<file path="config.mk">
export PLATFORM = ihp-sg13g2
export DESIGN_NAME = lid_motion_sequencer
export DESIGN_NICKNAME = d
export VERILOG_FILES = /design/src/rtl/lid_pkg.sv /design/src/rtl/step_edge_detect.sv /design/src/rtl/lid_motion_sequencer.sv
export SDC_FILE = /design/constraint.sdc
export NUM_CORES = 1
export LEC_CHECK = 0
export BUFFER_PORTS_ARGS = -buffer_cell sg13g2_buf_1
export CORE_ASPECT_RATIO = 0.6
export CORE_UTILIZATION = 35
export CTS_CLUSTER_SIZE = 7
export DETAILED_ROUTE_END_ITERATION = 12
export GPL_TIMING_DRIVEN = 0
export PLACE_DENSITY = 0.63
export SLEW_MARGIN = 20
export SYNTH_ARGS = -nofsm -noshare
export SYNTH_HDL_FRONTEND = slang
export SYNTH_SLANG_ARGS = --single-unit
</file>
<file path="constraint.sdc">
create_clock -name clk -period 6.4 [get_ports clk]
set_input_delay 1.28 -clock clk [delete_from_list [all_inputs] [get_ports clk]]
set_output_delay 1.28 -clock clk [all_outputs]
set_load 0.1 [all_outputs]
</file>
<file path="src/rtl/lid_pkg.sv">
// Shared types and codes for the lid motion sequencer: FSM states, lid position codes and
// stepper speed-select codes.
package lid_pkg;

    typedef enum logic [2:0] {
        StIdle,
        StRunOpen,
        StRunClose,
        StSettle,
        StFault
    } lid_fsm_e;

    localparam logic [1:0] LID_CLOSED  = 2'b00;
    localparam logic [1:0] LID_BETWEEN = 2'b01;
    localparam logic [1:0] LID_OPEN    = 2'b10;
    localparam logic [1:0] LID_FAULT   = 2'b11;

    localparam logic [1:0] MODE_FAST = 2'b00;
    localparam logic [1:0] MODE_SLOW = 2'b01;

endpackage

</file>
<file path="src/rtl/step_edge_detect.sv">
// Synchronises the stepper coil pattern and emits a one-cycle pulse whenever a new nonzero
// coil pattern appears.
module step_edge_detect (
    input  logic       clk,
    input  logic       rst,
    input  logic [3:0] i_coil,
    output logic       o_step_pulse
);

    logic [3:0] r_sync1;
    logic [3:0] r_sync2;
    logic [3:0] r_last_nz;
    logic       w_step;

    // An all-zero pattern is the idle interface; only a change between nonzero patterns is a step.
    assign w_step       = (r_sync2 != 4'b0000) && (r_sync2 != r_last_nz);
    assign o_step_pulse = w_step;

    always_ff @(posedge clk or posedge rst) begin
        if (rst) begin
            r_sync1   <= 4'b0000;
            r_sync2   <= 4'b0000;
            r_last_nz <= 4'b0000;
        end else begin
            r_sync1 <= i_coil;
            r_sync2 <= r_sync1;
            if (w_step) begin
                r_last_nz <= r_sync2;
            end
        end
    end

endmodule

</file>
<file path="src/rtl/lid_motion_sequencer.sv">
// Lid stepper sequencer: accepts open/close/stop requests, drives the stepper interface, tracks
// lid position from coil steps and enforces travel limits, settle time and a stall timeout.
module lid_motion_sequencer
    import lid_pkg::*;
#(
    parameter int unsigned OPEN_STEPS     = 512,
    parameter int unsigned SLOW_STEPS     = 32,
    parameter int unsigned SETTLE_CYCLES  = 1_000_000,
    parameter int unsigned TIMEOUT_CYCLES = 50_000_000,
    parameter int unsigned POS_W          = 12
) (
    input  logic             clk,
    input  logic             rst,
    input  logic             i_req_open,
    input  logic             i_req_close,
    input  logic             i_req_stop,
    input  logic [3:0]       i_coil_in,
    output logic             o_motor_dir,
    output logic             o_motor_en,
    output logic [1:0]       o_motor_mode,
    output logic             o_busy,
    output logic             o_done,
    output logic             o_fault,
    output logic [POS_W-1:0] o_lid_pos,
    output logic [1:0]       o_lid_state
);

    localparam int unsigned SETTLE_W = (SETTLE_CYCLES > 1) ? $clog2(SETTLE_CYCLES) : 1;
    localparam int unsigned STALL_W  = (TIMEOUT_CYCLES > 1) ? $clog2(TIMEOUT_CYCLES) : 1;
    localparam logic [SETTLE_W-1:0] SETTLE_LAST = SETTLE_W'(SETTLE_CYCLES - 1);
    localparam logic [STALL_W-1:0]  STALL_LAST  = STALL_W'(TIMEOUT_CYCLES - 1);
    localparam logic [POS_W-1:0]    POS_MAX     = POS_W'(OPEN_STEPS);
    localparam logic [POS_W-1:0]    POS_SLOW    = POS_W'(SLOW_STEPS);

    lid_fsm_e            r_state, w_state_d;
    logic                r_dir, w_dir_d;
    logic                r_complete, w_complete_d;
    logic                w_done_d;
    logic [POS_W-1:0]    r_pos, w_pos_d;
    logic [SETTLE_W-1:0] r_settle;
    logic [STALL_W-1:0]  r_stall;
    logic                w_step;
    logic                w_running, w_run_d;
    logic                w_at_target;
    logic                w_stall_hit;
    logic [POS_W-1:0]    w_remaining;

    logic                r_motor_en;
    logic [1:0]          r_motor_mode;
    logic                r_busy;
    logic                r_done;
    logic                r_fault;
    logic [1:0]          r_lid_state;

    step_edge_detect u_step_edge_detect (
        .clk          (clk),
        .rst          (rst),
        .i_coil       (i_coil_in),
        .o_step_pulse (w_step)
    );

    assign w_running   = (r_state == StRunOpen) || (r_state == StRunClose);
    assign w_at_target = (r_state == StRunOpen) ? (w_pos_d == POS_MAX) : (w_pos_d == '0);
    assign w_stall_hit = !w_step && (r_stall == STALL_LAST);

    // Trailing steps after the motor is disabled still move the lid in the last direction.
    always_comb begin
        w_pos_d = r_pos;
        if (w_step) begin
            if (r_dir) begin
                if (r_pos != '0) w_pos_d = r_pos - 1'b1;
            end else if (r_pos != POS_MAX) begin
                w_pos_d = r_pos + 1'b1;
            end
        end
    end

    always_comb begin
        w_state_d    = r_state;
        w_dir_d      = r_dir;
        w_complete_d = r_complete;
        w_done_d     = 1'b0;
        unique case (r_state)
            StIdle: begin
                if (i_req_open && !i_req_close) begin
                    if (r_pos != POS_MAX) begin
                        w_state_d = StRunOpen;
                        w_dir_d   = 1'b0;
                    end else begin
                        w_done_d = 1'b1;
                    end
                end else if (i_req_close && !i_req_open) begin
                    if (r_pos != '0) begin
                        w_state_d = StRunClose;
                        w_dir_d   = 1'b1;
                    end else begin
                        w_done_d = 1'b1;
                    end
                end
            end
            StRunOpen, StRunClose: begin
                if (i_req_stop) begin
                    w_state_d    = StSettle;
                    w_complete_d = 1'b0;
                end else if (w_at_target) begin
                    w_state_d    = StSettle;
                    w_complete_d = 1'b1;
                end else if (w_stall_hit) begin
                    w_state_d = StFault;
                end
            end
            StSettle: begin
                if (r_settle == SETTLE_LAST) begin
                    w_state_d = StIdle;
                    w_done_d  = r_complete;
                end
            end
            StFault: begin
                w_state_d = StFault;
            end
            default: w_state_d = StIdle;
        endcase
    end

    assign w_run_d     = (w_state_d == StRunOpen) || (w_state_d == StRunClose);
    assign w_remaining = w_dir_d ? w_pos_d : (POS_MAX - w_pos_d);

    always_ff @(posedge clk or posedge rst) begin
        if (rst) begin
            r_state      <= StIdle;
            r_dir        <= 1'b0;
            r_complete   <= 1'b0;
            r_pos        <= '0;
            r_settle     <= '0;
            r_stall      <= '0;
            r_motor_en   <= 1'b0;
            r_motor_mode <= MODE_FAST;
            r_busy       <= 1'b0;
            r_done       <= 1'b0;
            r_fault      <= 1'b0;
            r_lid_state  <= LID_CLOSED;
        end else begin
            r_state    <= w_state_d;
            r_dir      <= w_dir_d;
            r_complete <= w_complete_d;
            r_pos      <= w_pos_d;

            if (r_state != StSettle) begin
                r_settle <= '0;
            end else if (r_settle != SETTLE_LAST) begin
                r_settle <= r_settle + 1'b1;
            end

            if (!w_running || w_step) begin
                r_stall <= '0;
            end else if (r_stall != STALL_LAST) begin
                r_stall <= r_stall + 1'b1;
            end

            r_motor_en   <= w_run_d;
            r_motor_mode <= (w_run_d && (w_remaining <= POS_SLOW)) ? MODE_SLOW : MODE_FAST;
            r_busy       <= (w_state_d != StIdle);
            r_done       <= w_done_d;
            r_fault      <= (w_state_d == StFault);
            if (w_state_d == StFault)     r_lid_state <= LID_FAULT;
            else if (w_pos_d == '0)       r_lid_state <= LID_CLOSED;
            else if (w_pos_d == POS_MAX)  r_lid_state <= LID_OPEN;
            else                          r_lid_state <= LID_BETWEEN;
        end
    end

    assign o_motor_dir  = r_dir;
    assign o_motor_en   = r_motor_en;
    assign o_motor_mode = r_motor_mode;
    assign o_busy       = r_busy;
    assign o_done       = r_done;
    assign o_fault      = r_fault;
    assign o_lid_pos    = r_pos;
    assign o_lid_state  = r_lid_state;

endmodule
</file>
==> results.txt, run 1 <==
----------------------------------------------------
[Route]
  Detailed Routing Iterations Pass 1 ... 6
  Post-DR vias/cell ... 6.32
  DRT antenna net count ... 0
  Final routed wirelength across all metal layers ... between 15 and 20 mm
  Metal2 wire length ... roughly 7.0 mm
  Routed wire length on Metal4 ... roughly 240 um
  Routed Metal3 length ... 7.81 mm
  DRC violations left ... 0
  WL per Instance ... around 26 um
  Total number of vias ... 3714
  Initial DRC count ... approximately 160

[CTS]
  Depth of the CTS H-tree ... 4
  PostCTS Resize Cnt ... 0
  Largest buffer count on any clock path ... 2
  Setup bufs post-CTS ... 0
  Inserted Clock Buffers ... 17
  Clock transition at the registers of the reported paths ... 30 ps
  Clock net sink count ... 81
  Clock root buffer ... sg13g2_buf_8
  Worst-Skew Late Latency ... around 300 ps
  Count of hold buffers inserted by post-cts repair ... 0
  CTS tree ... built

[Logic synthesis]
  Library cells used by synthesis ... 36
  Fraction of synthesized area in multiplexers ... 0.446%
  Summed instance area of the synthesized netlist ... about 8100 um^2
  Main combinational cell family by area after synthesis ... simple AND/OR/NAND/NOR gates
  Number of instances in the synthesized netlist ... 500
  Fraction of the mapped netlist area in compound gates ... under 10%
  Sequential element share of the synthesized area ... between 40% and 50%
  Number of warnings printed during yosys synthesis ... 1
  Dominant cell by count in the synthesized netlist ... sg13g2_dfrbpq_1
  Fraction of the mapped netlist area in simple logic gates ... approximately 28%
  Main synth FF type ... sg13g2_dfrbpq_1
  Net count of the mapped netlist ... approximately 500
  XOR/XNOR share of the synthesized area ... 8.21%
  Cell types with the highest counts after synthesis ... sg13g2_dfrbpq_1, sg13g2_nor2_1, sg13g2_nand2_1
  Top cells by area, synth ... sg13g2_dfrbpq_1, sg13g2_nor2_1, sg13g2_xnor2_1, sg13g2_nand2_1, sg13g2_xor2_1
  Area share of the largest cell type after synthesis ... 48.8%
  Synthesized flop and latch total ... 81
  Cell type with the highest aggregate area in the netlist ... sg13g2_dfrbpq_1
  Synthesized area per cell ... roughly 16 um^2

[Pwr]
  LEAKAGE ... between 800 and 900 nW
  Worst voltage drop across the vdd grid ... between 0.002 and 0.0025 V
  Total power of the final layout ... 1.75 mW
  Total power divided by cell area ... 186 nW/um^2

[Cells and area]
  Layout net count ... around 600
  Non-Filler Cell Area, Final ... roughly 9400 um^2
  Ant. Diodes ... 0
  Storage cell area ... between 3000 and 4000 um^2
  Share of layout cells above drive strength 1 ... under 10%
  Area added between synthesis and finish ... 15.2%
  Area used by multi-input combinational logic ... between 3000 and 4000 um^2
  Count of filler cells inserted in the layout ... between 1000 and 1500

[Job]
  # Max-Cap Violations ... 0

[Global route]
  Wire length of the first global-routing pass ... 24.1 mm
  Overall Global Routing Usage ... about 5.9%
  Global-route track usage on Metal4 ... 0%
  Final global-route overflow total ... 0
  Metal3 layer usage reported by global route ... a little over a tenth
  Maximum number of pins on one net before global-route repair ... 17
  Most heavily used metal layer in global routing ... Metal2
  Via count of the first global-routing pass ... 3797
  Initial antenna violation count ... 0
  Metal2 track utilization from global routing ... approximately an eighth

[Placed design]
  Final Wtd Congestion ... around 0.5
  Number of buffers inserted by port buffering ... 28
  Placed instance area ... roughly 8500 um^2
  Setup slack after placement ... approximately 4000 ps
  HPWL after detailed placement ... about 12 mm

[Timing]
  Endpoints failing setup ... 0
  Worst relative slew slack ... between 80 and 90%
  Pins over their fanout limit ... 1
  Worst path setup slack after routing ... between 3000 and 4000 ps
  Final critical delay including setup and external delays ... 2470 ps
  Final worst clock skew ... 6.14 ps
  Final-report max-slew violation count ... 0
  Transition time at the pin with the least slew margin ... 446 ps
  Min Hold Slack ... roughly 190 ps
  Post-Route Setup TNS ... 0 ps
  Unrepaired setup endpoints after global routing ... false
  Achievable clock frequency ... 405 MHz
  Fin. Hold Viols ... 0
  Portion of the clock cycle consumed by the worst path in the final layout ... a little under 40%

[Outcome]
  Status ... complete, but fails checks
  Failing checks ... max-fanout violations

[Die]
  Width of the chip ... 232 um
  Initial core utilization ... around 37%
  Die Outline Area ... roughly 35000 um^2
  Well tap count ... 0
  Die Span Y ... 153 um
  Area of the core ... around 22000 um^2
  Number of rows in the core area ... 30
  Count of pins on the block boundary ... 30

[Setup path]
  Max incr delay on CP ... around 380 ps
  Critical Path Most Common Cell ... sg13g2_a22oi_1
  Worst path top cell family by delay ... simple AND/OR/NAND/NOR gates
  Worst EP arrival ... ~2600 ps
  Chain of cells forming the critical path ... buf_8 > buf_1 > or4_1 > buf_4 > nor4_2 > o21ai_1 > a22oi_1 > nand4_1 > nor2_1 > a22oi_1 > nor4_1
  Data required time of the worst path ... 6530 ps
  Kind of end point of the critical path ... register
  Critical Path Start Type ... register
  Worst Path Class, Setup ... reg2reg
  Sum of buffers and inverters on the critical path ... 3
  Highest net fanout along the worst path ... 8
  Cell type of the slowest stage on the worst timing path ... sg13g2_nand4_1

[Hold path]
  Min-delay worst type ... reg2reg

----------------------------------------------------
==> layout make-up <==
cell class / instances / area share [%]
Tie cell: 1 / 0.0775
Sequential cell: 81 / 42.4
Buffer: 34 / 3.45
Timing Repair Buffer: 56 / 4.34
Inverter: 21 / 1.22
Clock buffer: 17 / 8.00
Clock inverter: 15 / 0.871
Multi-Input combinational cell: 363 / 39.7
==> worst reg2reg max path, delay by kind of cell (launching register included) <==
family	cells	stage delay, ps
AO/OA/AOI/OAI	3	430
buffers and inverters	3	320
flip-flops	1	190
AND/OR/NAND/NOR	5	1350
==> through the flow <==
step,util [%],cells
after floorplan,-,500
after global placement,37.4,528
after detailed placement,38.4,556
after CTS,42.1,588
after global routing,42.1,588
final,42.1,588
==> cell families (layout without fill, tap and decap cells) <==
| logic type | count (synthesis) | count (layout) |
|---|---|---|
| multiplexers | 2 | 2 |
| AO/OA/AOI/OAI | 72 | 72 |
| buffers and inverters | 55 | 143 |
| AND/OR/NAND/NOR | 243 | 243 |
| XOR/XNOR | 46 | 46 |
| other | 1 | 1 |
| flip-flops | 81 | 81 |
==> power by group <==
group / switching (mW) / total [mW] / internal (mW)
clock network: 0.177 / 0.558 / 0.381
logic: 0.297 / 0.420 / 0.124
registers: 0.0198 / 0.767 / 0.747
total: 0.493 / 1.75 / 1.25
==> layout by cell type, fill, tap and decap left out, drive strengths merged <==
cell and instances:
a21o 9, a21oi 25, a221oi 4, a22oi 8
and2 17, and3 7, and4 9, buf 107
dfrbpq 81, inv 36, mux2 2, nand2 42
nand2b 14, nand3 15, nand3b 3, nand4 17
nor2 63, nor2b 9, nor3 19, nor4 16
o21ai 26, or2 5, or3 4, or4 3
tielo 1, xnor2 26, xor2 20
==> worst paths after layout <==
path / from / end / slack [ps] / depth (start not counted)
worst min register to register: u_step_edge_detect.r_sync1[1] / u_step_edge_detect.r_sync2[1] / 190 / 0
min in group asynchronous: rst / r_stall[3] / 1400 / 3
max in group asynchronous: rst / r_stall[21] / 4370 / 6
worst max register to register: o_lid_pos[3] / o_motor_mode[0] / 3930 / 11
worst max-delay path: o_lid_pos[3] / o_motor_mode[0] / 3930 / 11
worst min-delay path: u_step_edge_detect.r_sync1[1] / u_step_edge_detect.r_sync2[1] / 190 / 0
==> state kept, by name, summed over array words and instances, names as in the netlist, 2 cells and up <==
| name | flops |
|---|---|
| o_lid_pos | 12 |
| u_step_edge_detect.r_sync1 | 4 |
| o_lid_state | 2 |
| r_state | 2 |
| u_step_edge_detect.r_sync2 | 4 |
| r_stall | 26 |
| r_settle | 20 |
| u_step_edge_detect.r_last_nz | 4 |
==> routing by layer <==
metal / share of wire, % / up-vias
Metal5: 0 / -
Metal4: 1.6 / 0
Metal3: 52 / 56
Metal2: 47 / 1726
Metal1: - / 1932
No activity file was read; power rests on OpenSTA's default activity.
==> run 2: changes to the inputs <==
--- a/config.mk
+++ b/config.mk
@@ -5,13 +5,14 @@
 export SDC_FILE = /design/constraint.sdc
 export NUM_CORES = 1
 export LEC_CHECK = 0
+export ABC_AREA = 1
 export BUFFER_PORTS_ARGS = -buffer_cell sg13g2_buf_1
 export CORE_ASPECT_RATIO = 0.6
 export CORE_UTILIZATION = 35
 export CTS_CLUSTER_SIZE = 7
 export DETAILED_ROUTE_END_ITERATION = 12
 export GPL_TIMING_DRIVEN = 0
-export PLACE_DENSITY = 0.63
+export PLACE_DENSITY = 0.65
 export SLEW_MARGIN = 20
 export SYNTH_ARGS = -nofsm -noshare
 export SYNTH_HDL_FRONTEND = slang
==> constraint.sdc (replaced) <==
create_clock -name clk -period 2.04 [get_ports clk]
set_input_delay 0.408 -clock clk [delete_from_list [all_inputs] [get_ports clk]]
set_output_delay 0.408 -clock clk [all_outputs]
set_load 0.1 [all_outputs]
==> run 2 against run 1 <==
  * The run still ends with max-fanout violations unresolved
  * Total power grew to 3.5 times the previous value
  * Area after synthesis down 3.6%
  * Largest power group unchanged
  * Die area decreased by 2.9%
  * Highest routed layer unchanged
  * Critical endpoint unchanged
==> results.txt, run 2 <==
----------------------------------------------------
[Outcome]
  Status ... complete, but fails checks
  Failing checks ... max-fanout violations

[Timing]
  Worst path setup slack after routing ... ~36 ps
  Unrepaired setup endpoints after global routing ... true
  Worst relative slew slack ... between 80% and 90%
  Fin. Hold Viols ... 0
  Pins over their fanout limit ... 1
  Portion of the clock cycle consumed by the worst path in the final layout ... around 98%
  Min Hold Slack ... 192 ps
  Endpoints failing setup ... 0
  Post-Route Setup TNS ... 0 ps
  Final critical delay including setup and external delays ... roughly 2000 ps
  Final-report max-slew violation count ... 0
  Transition time at the pin with the least slew margin ... 449 ps
  Achievable clock frequency ... ~500 MHz
  Final worst clock skew ... approximately 6.5 ps

[CTS]
  Count of hold buffers inserted by post-cts repair ... 0
  Inserted Clock Buffers ... 17
  CTS tree ... built
  Clock net sink count ... 81
  Clock transition at the registers of the reported paths ... roughly 30 ps
  Clock root buffer ... sg13g2_buf_8
  Worst-Skew Late Latency ... 290 ps
  Depth of the CTS H-tree ... 4
  Largest buffer count on any clock path ... 2

[Die]
  Die Span Y ... 151 um
  Well tap count ... 0
  Number of rows in the core area ... 30
  Count of pins on the block boundary ... 30
  Initial core utilization ... between 30% and 40%
  Area of the core ... about 22000 um^2
  Die Outline Area ... approximately 34000 um^2
  Width of the chip ... ~230 um

[Placed design]
  HPWL after detailed placement ... between 10 and 15 mm
  Setup slack after placement ... -346 ps
  Final Wtd Congestion ... about 0.47
  Number of buffers inserted by port buffering ... 28

[Logic synthesis]
  Top cells by area, synth ... sg13g2_dfrbpq_1, sg13g2_nand2_1, sg13g2_nor2_1, sg13g2_inv_1, sg13g2_nor3_1
  Main synth FF type ... sg13g2_dfrbpq_1
  Synthesized flop and latch total ... between 80 and 90
  Sequential element share of the synthesized area ... about half
  Dominant cell by count in the synthesized netlist ... sg13g2_inv_1
  Fraction of the mapped netlist area in compound gates ... under 10%
  XOR/XNOR share of the synthesized area ... under 10%
  Summed instance area of the synthesized netlist ... between 7000 and 8000 um^2
  Area share of the largest cell type after synthesis ... 50.6%
  Net count of the mapped netlist ... approximately 560
  Cell types with the highest counts after synthesis ... sg13g2_inv_1, sg13g2_dfrbpq_1, sg13g2_nand2_1
  Main combinational cell family by area after synthesis ... simple AND/OR/NAND/NOR gates
  Number of instances in the synthesized netlist ... roughly 550
  Synthesized area per cell ... between 10 and 15 um^2
  Fraction of synthesized area in multiplexers ... 0%
  Library cells used by synthesis ... 31
  Fraction of the mapped netlist area in simple logic gates ... 33.0%
  Cell type with the highest aggregate area in the netlist ... sg13g2_dfrbpq_1
  Number of warnings printed during yosys synthesis ... 1

[Route]
  Detailed Routing Iterations Pass 1 ... 4
  DRT antenna net count ... 0
  Initial DRC count ... about 190
  Final routed wirelength across all metal layers ... approximately 15 mm
  Total number of vias ... 3927
  Post-DR vias/cell ... 5.71
  DRC violations left ... 0
  WL per Instance ... ~22 um

[Pwr]
  LEAKAGE ... around 800 nW
  Relative contribution of combinational cells to total power ... around 30%
  Cell internal pwr ... around 4.2 mW
  Total power divided by cell area ... around 630 nW/um^2
  Fraction of power spent switching nets ... 31.6%
  Switch Pwr ... between 1.5 and 2 mW
  Worst voltage drop across the vdd grid ... approximately 0.0099 V
  Part of the total power dissipated in sequential elements ... between 40% and 50%
  Part of the power in the clock network ... between 20% and 30%

[Cells and area]
  Register bank with the most flops ... r_stall
  Ant. Diodes ... 0
  Area used by multi-input combinational logic ... between 3000 and 4000 um^2
  Count of filler cells inserted in the layout ... 1328
  Flip-flop count of the largest register after layout ... 26
  Area added between synthesis and finish ... 23.1%
  Layout net count ... ~680
  Share of layout cells above drive strength 1 ... between 10 and 15%
  Most common cell after layout, fill and taps aside ... sg13g2_buf_1
  Commonest cells after routing, fill and taps aside ... sg13g2_buf_1, sg13g2_inv_1, sg13g2_dfrbpq_1
  Storage cell area ... about 4000 um^2

[Setup path]
  Worst Path Class, Setup ... reg2reg
  Highest net fanout along the worst path ... 6
  Critical Path Start Type ... register
  Kind of end point of the critical path ... register
  Worst EP arrival ... approximately 2200 ps
  Data required time of the worst path ... between 2000 and 2500 ps

[Global route]
  Final global-route overflow total ... 0
  Initial antenna violation count ... 0
  Maximum number of pins on one net before global-route repair ... 17
  Via count of the first global-routing pass ... between 3000 and 4000
  Wire length of the first global-routing pass ... 23.0 mm
  Overall Global Routing Usage ... 5.75%

[Job]
  # Max-Cap Violations ... 0

[Hold path]
  Min-delay worst type ... reg2reg

----------------------------------------------------
==> run 2: final cells by class <==
cell class | count | area share (%)
buffer | 10 | 0.809
tie | 1 | 0.0752
timing repair buffer | 110 | 8.65
clock buffer | 17 | 7.77
multi-input combinational | 369 | 35.6
sequential | 81 | 41.3
inverter | 85 | 4.95
clock inverter | 15 | 0.846
==> run 2: per-layer routing <==
metal	GRT usage, %	routed length, um	vias to the layer above
Metal5	0	0	-
Metal4	0	248	0
Metal3	10.6	7550	54
Metal2	12.6	7130	1754
Metal1	-	-	2119
==> run 2: cells by family (layout without fill, tap and decap cells) <==
group	Yosys count	count (layout)
and+or+nand+nor	298	298
AOI/OAI and AO/OA	61	61
other	1	1
buffers and inverters	95	237
DFF	81	81
xor gates and xnor gates	10	10
==> run 2: what timing repair did <==
action | 4_1_cts | 5_1_grt
setup endpoints to repair | 15 | 34
pin swaps | 6 | 22
setup buffers | 35 | 30
gates resized for setup | 12 | 34
cloned | 0 | 0
==> run 2: worst max-delay path: stages (launching register included) <==
cell and delay (ps):
sg13g2_dfrbpq_2 210, sg13g2_nor2_2 80, sg13g2_nand4_1 90, sg13g2_buf_2 110, sg13g2_buf_1 70, sg13g2_buf_1 60
sg13g2_buf_1 60, sg13g2_buf_1 60, sg13g2_buf_1 100, sg13g2_o21ai_1 100, sg13g2_nand2b_1 80, sg13g2_nand3_1 60
sg13g2_a21oi_2 90, sg13g2_nor2_2 50, sg13g2_nand3_1 100, sg13g2_nor2_2 110, sg13g2_nand3_1 130, sg13g2_nand2_2 70
sg13g2_nand2_2 50, sg13g2_nand3_1 80, sg13g2_nand2_2 90, sg13g2_nor2b_2 50
==> run 2: metrics by stage <==
stage               cell area (um^2)  std cells  util, %  power, mW
floorplan                       7840        546        -       3.88
finish                          9650        688     44.2       6.10
global placement                8040        574     36.8       4.17
global route                    9650        688     44.2       6.39
detailed placement              8200        595     37.5       4.21
CTS                             9340        662     42.8       6.00
==> run 2: power groups by stage <==
stage | clock network (mW) | registers [mW] | logic [mW]
after floorplan | 0 | 3.03 | 0.848
after global placement | 0 | 2.59 | 1.57
after detailed placement | 0 | 2.59 | 1.62
after CTS | 1.77 | 2.57 | 1.66
after global routing | 1.84 | 2.60 | 1.95
final | 1.74 | 2.58 | 1.78
==> run 2: worst paths after layout <==
path / start / to / slack (ps) / cells after the start
min: u_step_edge_detect.r_sync1[3] / u_step_edge_detect.r_sync2[3] / 190 / 0
max in group asynchronous: rst / u_step_edge_detect.r_sync1[3] / 780 / 6
min in group asynchronous: rst / o_lid_state[1] / 520 / 3
max reg2reg: o_lid_pos[0] / o_motor_mode[0] / 40 / 21
max: o_lid_pos[0] / o_motor_mode[0] / 40 / 21
min reg2reg: u_step_edge_detect.r_sync1[3] / u_step_edge_detect.r_sync2[3] / 190 / 0
==> run 3: changes to the inputs <==
--- a/config.mk
+++ b/config.mk
@@ -8,10 +8,12 @@
 export ABC_AREA = 1
 export BUFFER_PORTS_ARGS = -buffer_cell sg13g2_buf_1
 export CORE_ASPECT_RATIO = 0.6
+export CORE_MARGIN = 35
 export CORE_UTILIZATION = 35
 export CTS_CLUSTER_SIZE = 7
 export DETAILED_ROUTE_END_ITERATION = 12
 export GPL_TIMING_DRIVEN = 0
+export HOLD_SLACK_MARGIN = 0.06
 export PLACE_DENSITY = 0.65
 export SLEW_MARGIN = 20
 export SYNTH_ARGS = -nofsm -noshare
==> run 3 against run 2 <==
  * The flow still finishes with violations (max-fanout violations)
  * Via count up 1.8%
  * Flip-flop and latch count unchanged
  * Final cell count down 2.8%
  * Worst hold slack about the same
  * Register-to-register slack about the same
  * Critical path depth down 2
  * Core utilization up 0.69 points
  * Fmax up 0.49%
  * Sequential share of layout area up 0.62 points
  * First-iteration DRC count down 34%
  * Die area up 42%
  * Critical path type unchanged
==> results.txt, run 3 (same netlist as run 2, synthesis figures left out) <==
----------------------------------------------------
[Timing]
  Fin. Hold Viols ... 0
  Worst path setup slack after routing ... 45.9 ps
  Final-report max-slew violation count ... 0
  Unrepaired setup endpoints after global routing ... true
  Final worst clock skew ... 12.2 ps
  Portion of the clock cycle consumed by the worst path in the final layout ... roughly 98%
  Achievable clock frequency ... ~500 MHz
  Final critical delay including setup and external delays ... between 1500 and 2000 ps
  Endpoints failing setup ... 0
  Transition time at the pin with the least slew margin ... 451 ps
  Pins over their fanout limit ... 1
  Worst relative slew slack ... 82.0%

[Global route]
  Wire length of the first global-routing pass ... about 24 mm
  Maximum number of pins on one net before global-route repair ... 17
  Via count of the first global-routing pass ... between 3000 and 4000
  Overall Global Routing Usage ... 4.13%
  Initial antenna violation count ... 0
  Final global-route overflow total ... 0

[Setup path]
  Max incr delay on CP ... 200 ps
  Data required time of the worst path ... ~2200 ps
  Cell type of the slowest stage on the worst timing path ... sg13g2_dfrbpq_2
  Sum of buffers and inverters on the critical path ... 5
  Number of cell instances on the worst register-to-register path ... 19
  R2R setup slack ... 50 ps
  Launch point of the critical path ... o_lid_pos[3]
  Worst Path Class, Setup ... reg2reg
  Kind of end point of the critical path ... register
  Highest net fanout along the worst path ... 5
  Worst path top cell family by delay ... simple AND/OR/NAND/NOR gates
  Chain of cells forming the critical path ... inv_2 > nand4_1 > buf_2 > nor3_2 > buf_2 > nand3_1 > buf_2 > nand2_2 > nor2b_2 > nor2b_2 > nand2_2 > nor2_2 > nand2_2 > nor2_2 > nand3_1 > nand2_2 > nand2_2 > buf_2 > o21ai_1
  Worst EP arrival ... ~2200 ps
  Critical Path Start Type ... register
  Worst reg2reg startpoint ... o_lid_pos[3]
  Critical Path Most Common Cell ... sg13g2_nand2_2
  Critical path depth in cells ... 19

[Pwr]
  Total power divided by cell area ... 644 nW/um^2
  Total power of the final layout ... ~6.1 mW
  LEAKAGE ... 774 nW
  Worst voltage drop across the vdd grid ... around 0.032 V

[Die]
  Die Span Y ... between 150 and 200 um
  Width of the chip ... 263 um
  Number of rows in the core area ... 29
  Well tap count ... 0
  Area of the core ... between 20000 and 25000 um^2
  Initial core utilization ... a little under two fifths
  Count of pins on the block boundary ... 30
  Die Outline Area ... roughly 49000 um^2

[Cells and area]
  Area added between synthesis and finish ... 21.2%
  Ant. Diodes ... 0
  Share of layout cells above drive strength 1 ... between 10 and 15%
  Flip-flop count of the largest register after layout ... 26
  Layout net count ... 665
  Commonest cells after routing, fill and taps aside ... sg13g2_inv_1, sg13g2_buf_1, sg13g2_dfrbpq_1
  Register bank with the most flops ... r_stall
  Most common cell after layout, fill and taps aside ... sg13g2_inv_1

[CTS]
  Depth of the CTS H-tree ... 4
  CTS tree ... built
  Clock net sink count ... between 80 and 90
  Worst-Skew Late Latency ... ~300 ps
  Count of hold buffers inserted by post-cts repair ... 0
  Clock transition at the registers of the reported paths ... approximately 30 ps
  Largest buffer count on any clock path ... 2
  Inserted Clock Buffers ... 17
  Clock root buffer ... sg13g2_buf_8

[Route]
  Routed Metal3 length ... slightly below 8 mm
  DRT antenna net count ... 0
  Total number of vias ... between 3000 and 4000
  Metal2 wire length ... slightly above 7 mm
  Routed wire length on Metal4 ... around 440 um
  WL per Instance ... about 23 um
  Initial DRC count ... 124
  Post-DR vias/cell ... about 6
  DRC violations left ... 0
  Detailed Routing Iterations Pass 1 ... 4
  Final routed wirelength across all metal layers ... 15.6 mm

[Hold path]
  Hold path cells ... 1
  Hold path startpoint ... i_coil_in[2]
  Min-delay worst type ... in2reg

[Placed design]
  Number of buffers inserted by port buffering ... 28
  Setup slack after placement ... -414 ps
  HPWL after detailed placement ... roughly 11 mm
  Final Wtd Congestion ... 0.479

[Outcome]
  Failing checks ... max-fanout violations
  Status ... complete, but fails checks

[Job]
  # Max-Cap Violations ... 0

----------------------------------------------------
run 3: stage by stage:
step           util, %  std cells  hold slack, ps  TNS [ps]  cell area [um^2]
2_1_floorplan        -        546             184      -303              7840
3_3_place_gp      38.0        574             185    -44660              8040
3_5_place_dp      38.7        595             184     -2950              8200
4_1_cts           43.3        641             178         0              9170
5_1_grt           44.9        669             159      -636              9490
6_report          44.9        669             192         0              9490
run 3: layer usage:
metal	track usage [%]	vias up	share of wire (%)
Metal1	-	2080	-
Metal2	8.64	1812	46
Metal3	7.93	105	51
Metal4	0	0	2.9
Metal5	0	-	0
run 3: layout make-up:
type	instances	area, um^2
multi-input combinational	369	3430
inverter	85	474
clock inverter	15	81.6
sequential	81	3980
tie	1	7.26
buffer	10	78.0
clock buffer	17	749
fill	1295	11700
timing repair buffer	91	699
run 3: repair_timing:
item / CTS / global route
pin swaps: 6 / 13
setup endpoints to repair: 12 / 26
resized for setup: 10 / 30
setup buffers: 14 / 28
run 3: report_power, final:
group / internal, mW / switching, mW
clock network: 1.19 / 0.536
logic: 0.523 / 1.29
registers: 2.45 / 0.130
total: 4.16 / 1.95
run 3: path summary, 6_finish.rpt:
path                                                      end
worst max-delay path                               r_complete
worst min-delay path            u_step_edge_detect.r_sync1[2]
worst max register to register                     r_complete
worst min register to register  u_step_edge_detect.r_sync2[0]
max in group asynchronous       u_step_edge_detect.r_sync1[2]
min in group asynchronous                          r_stall[7]
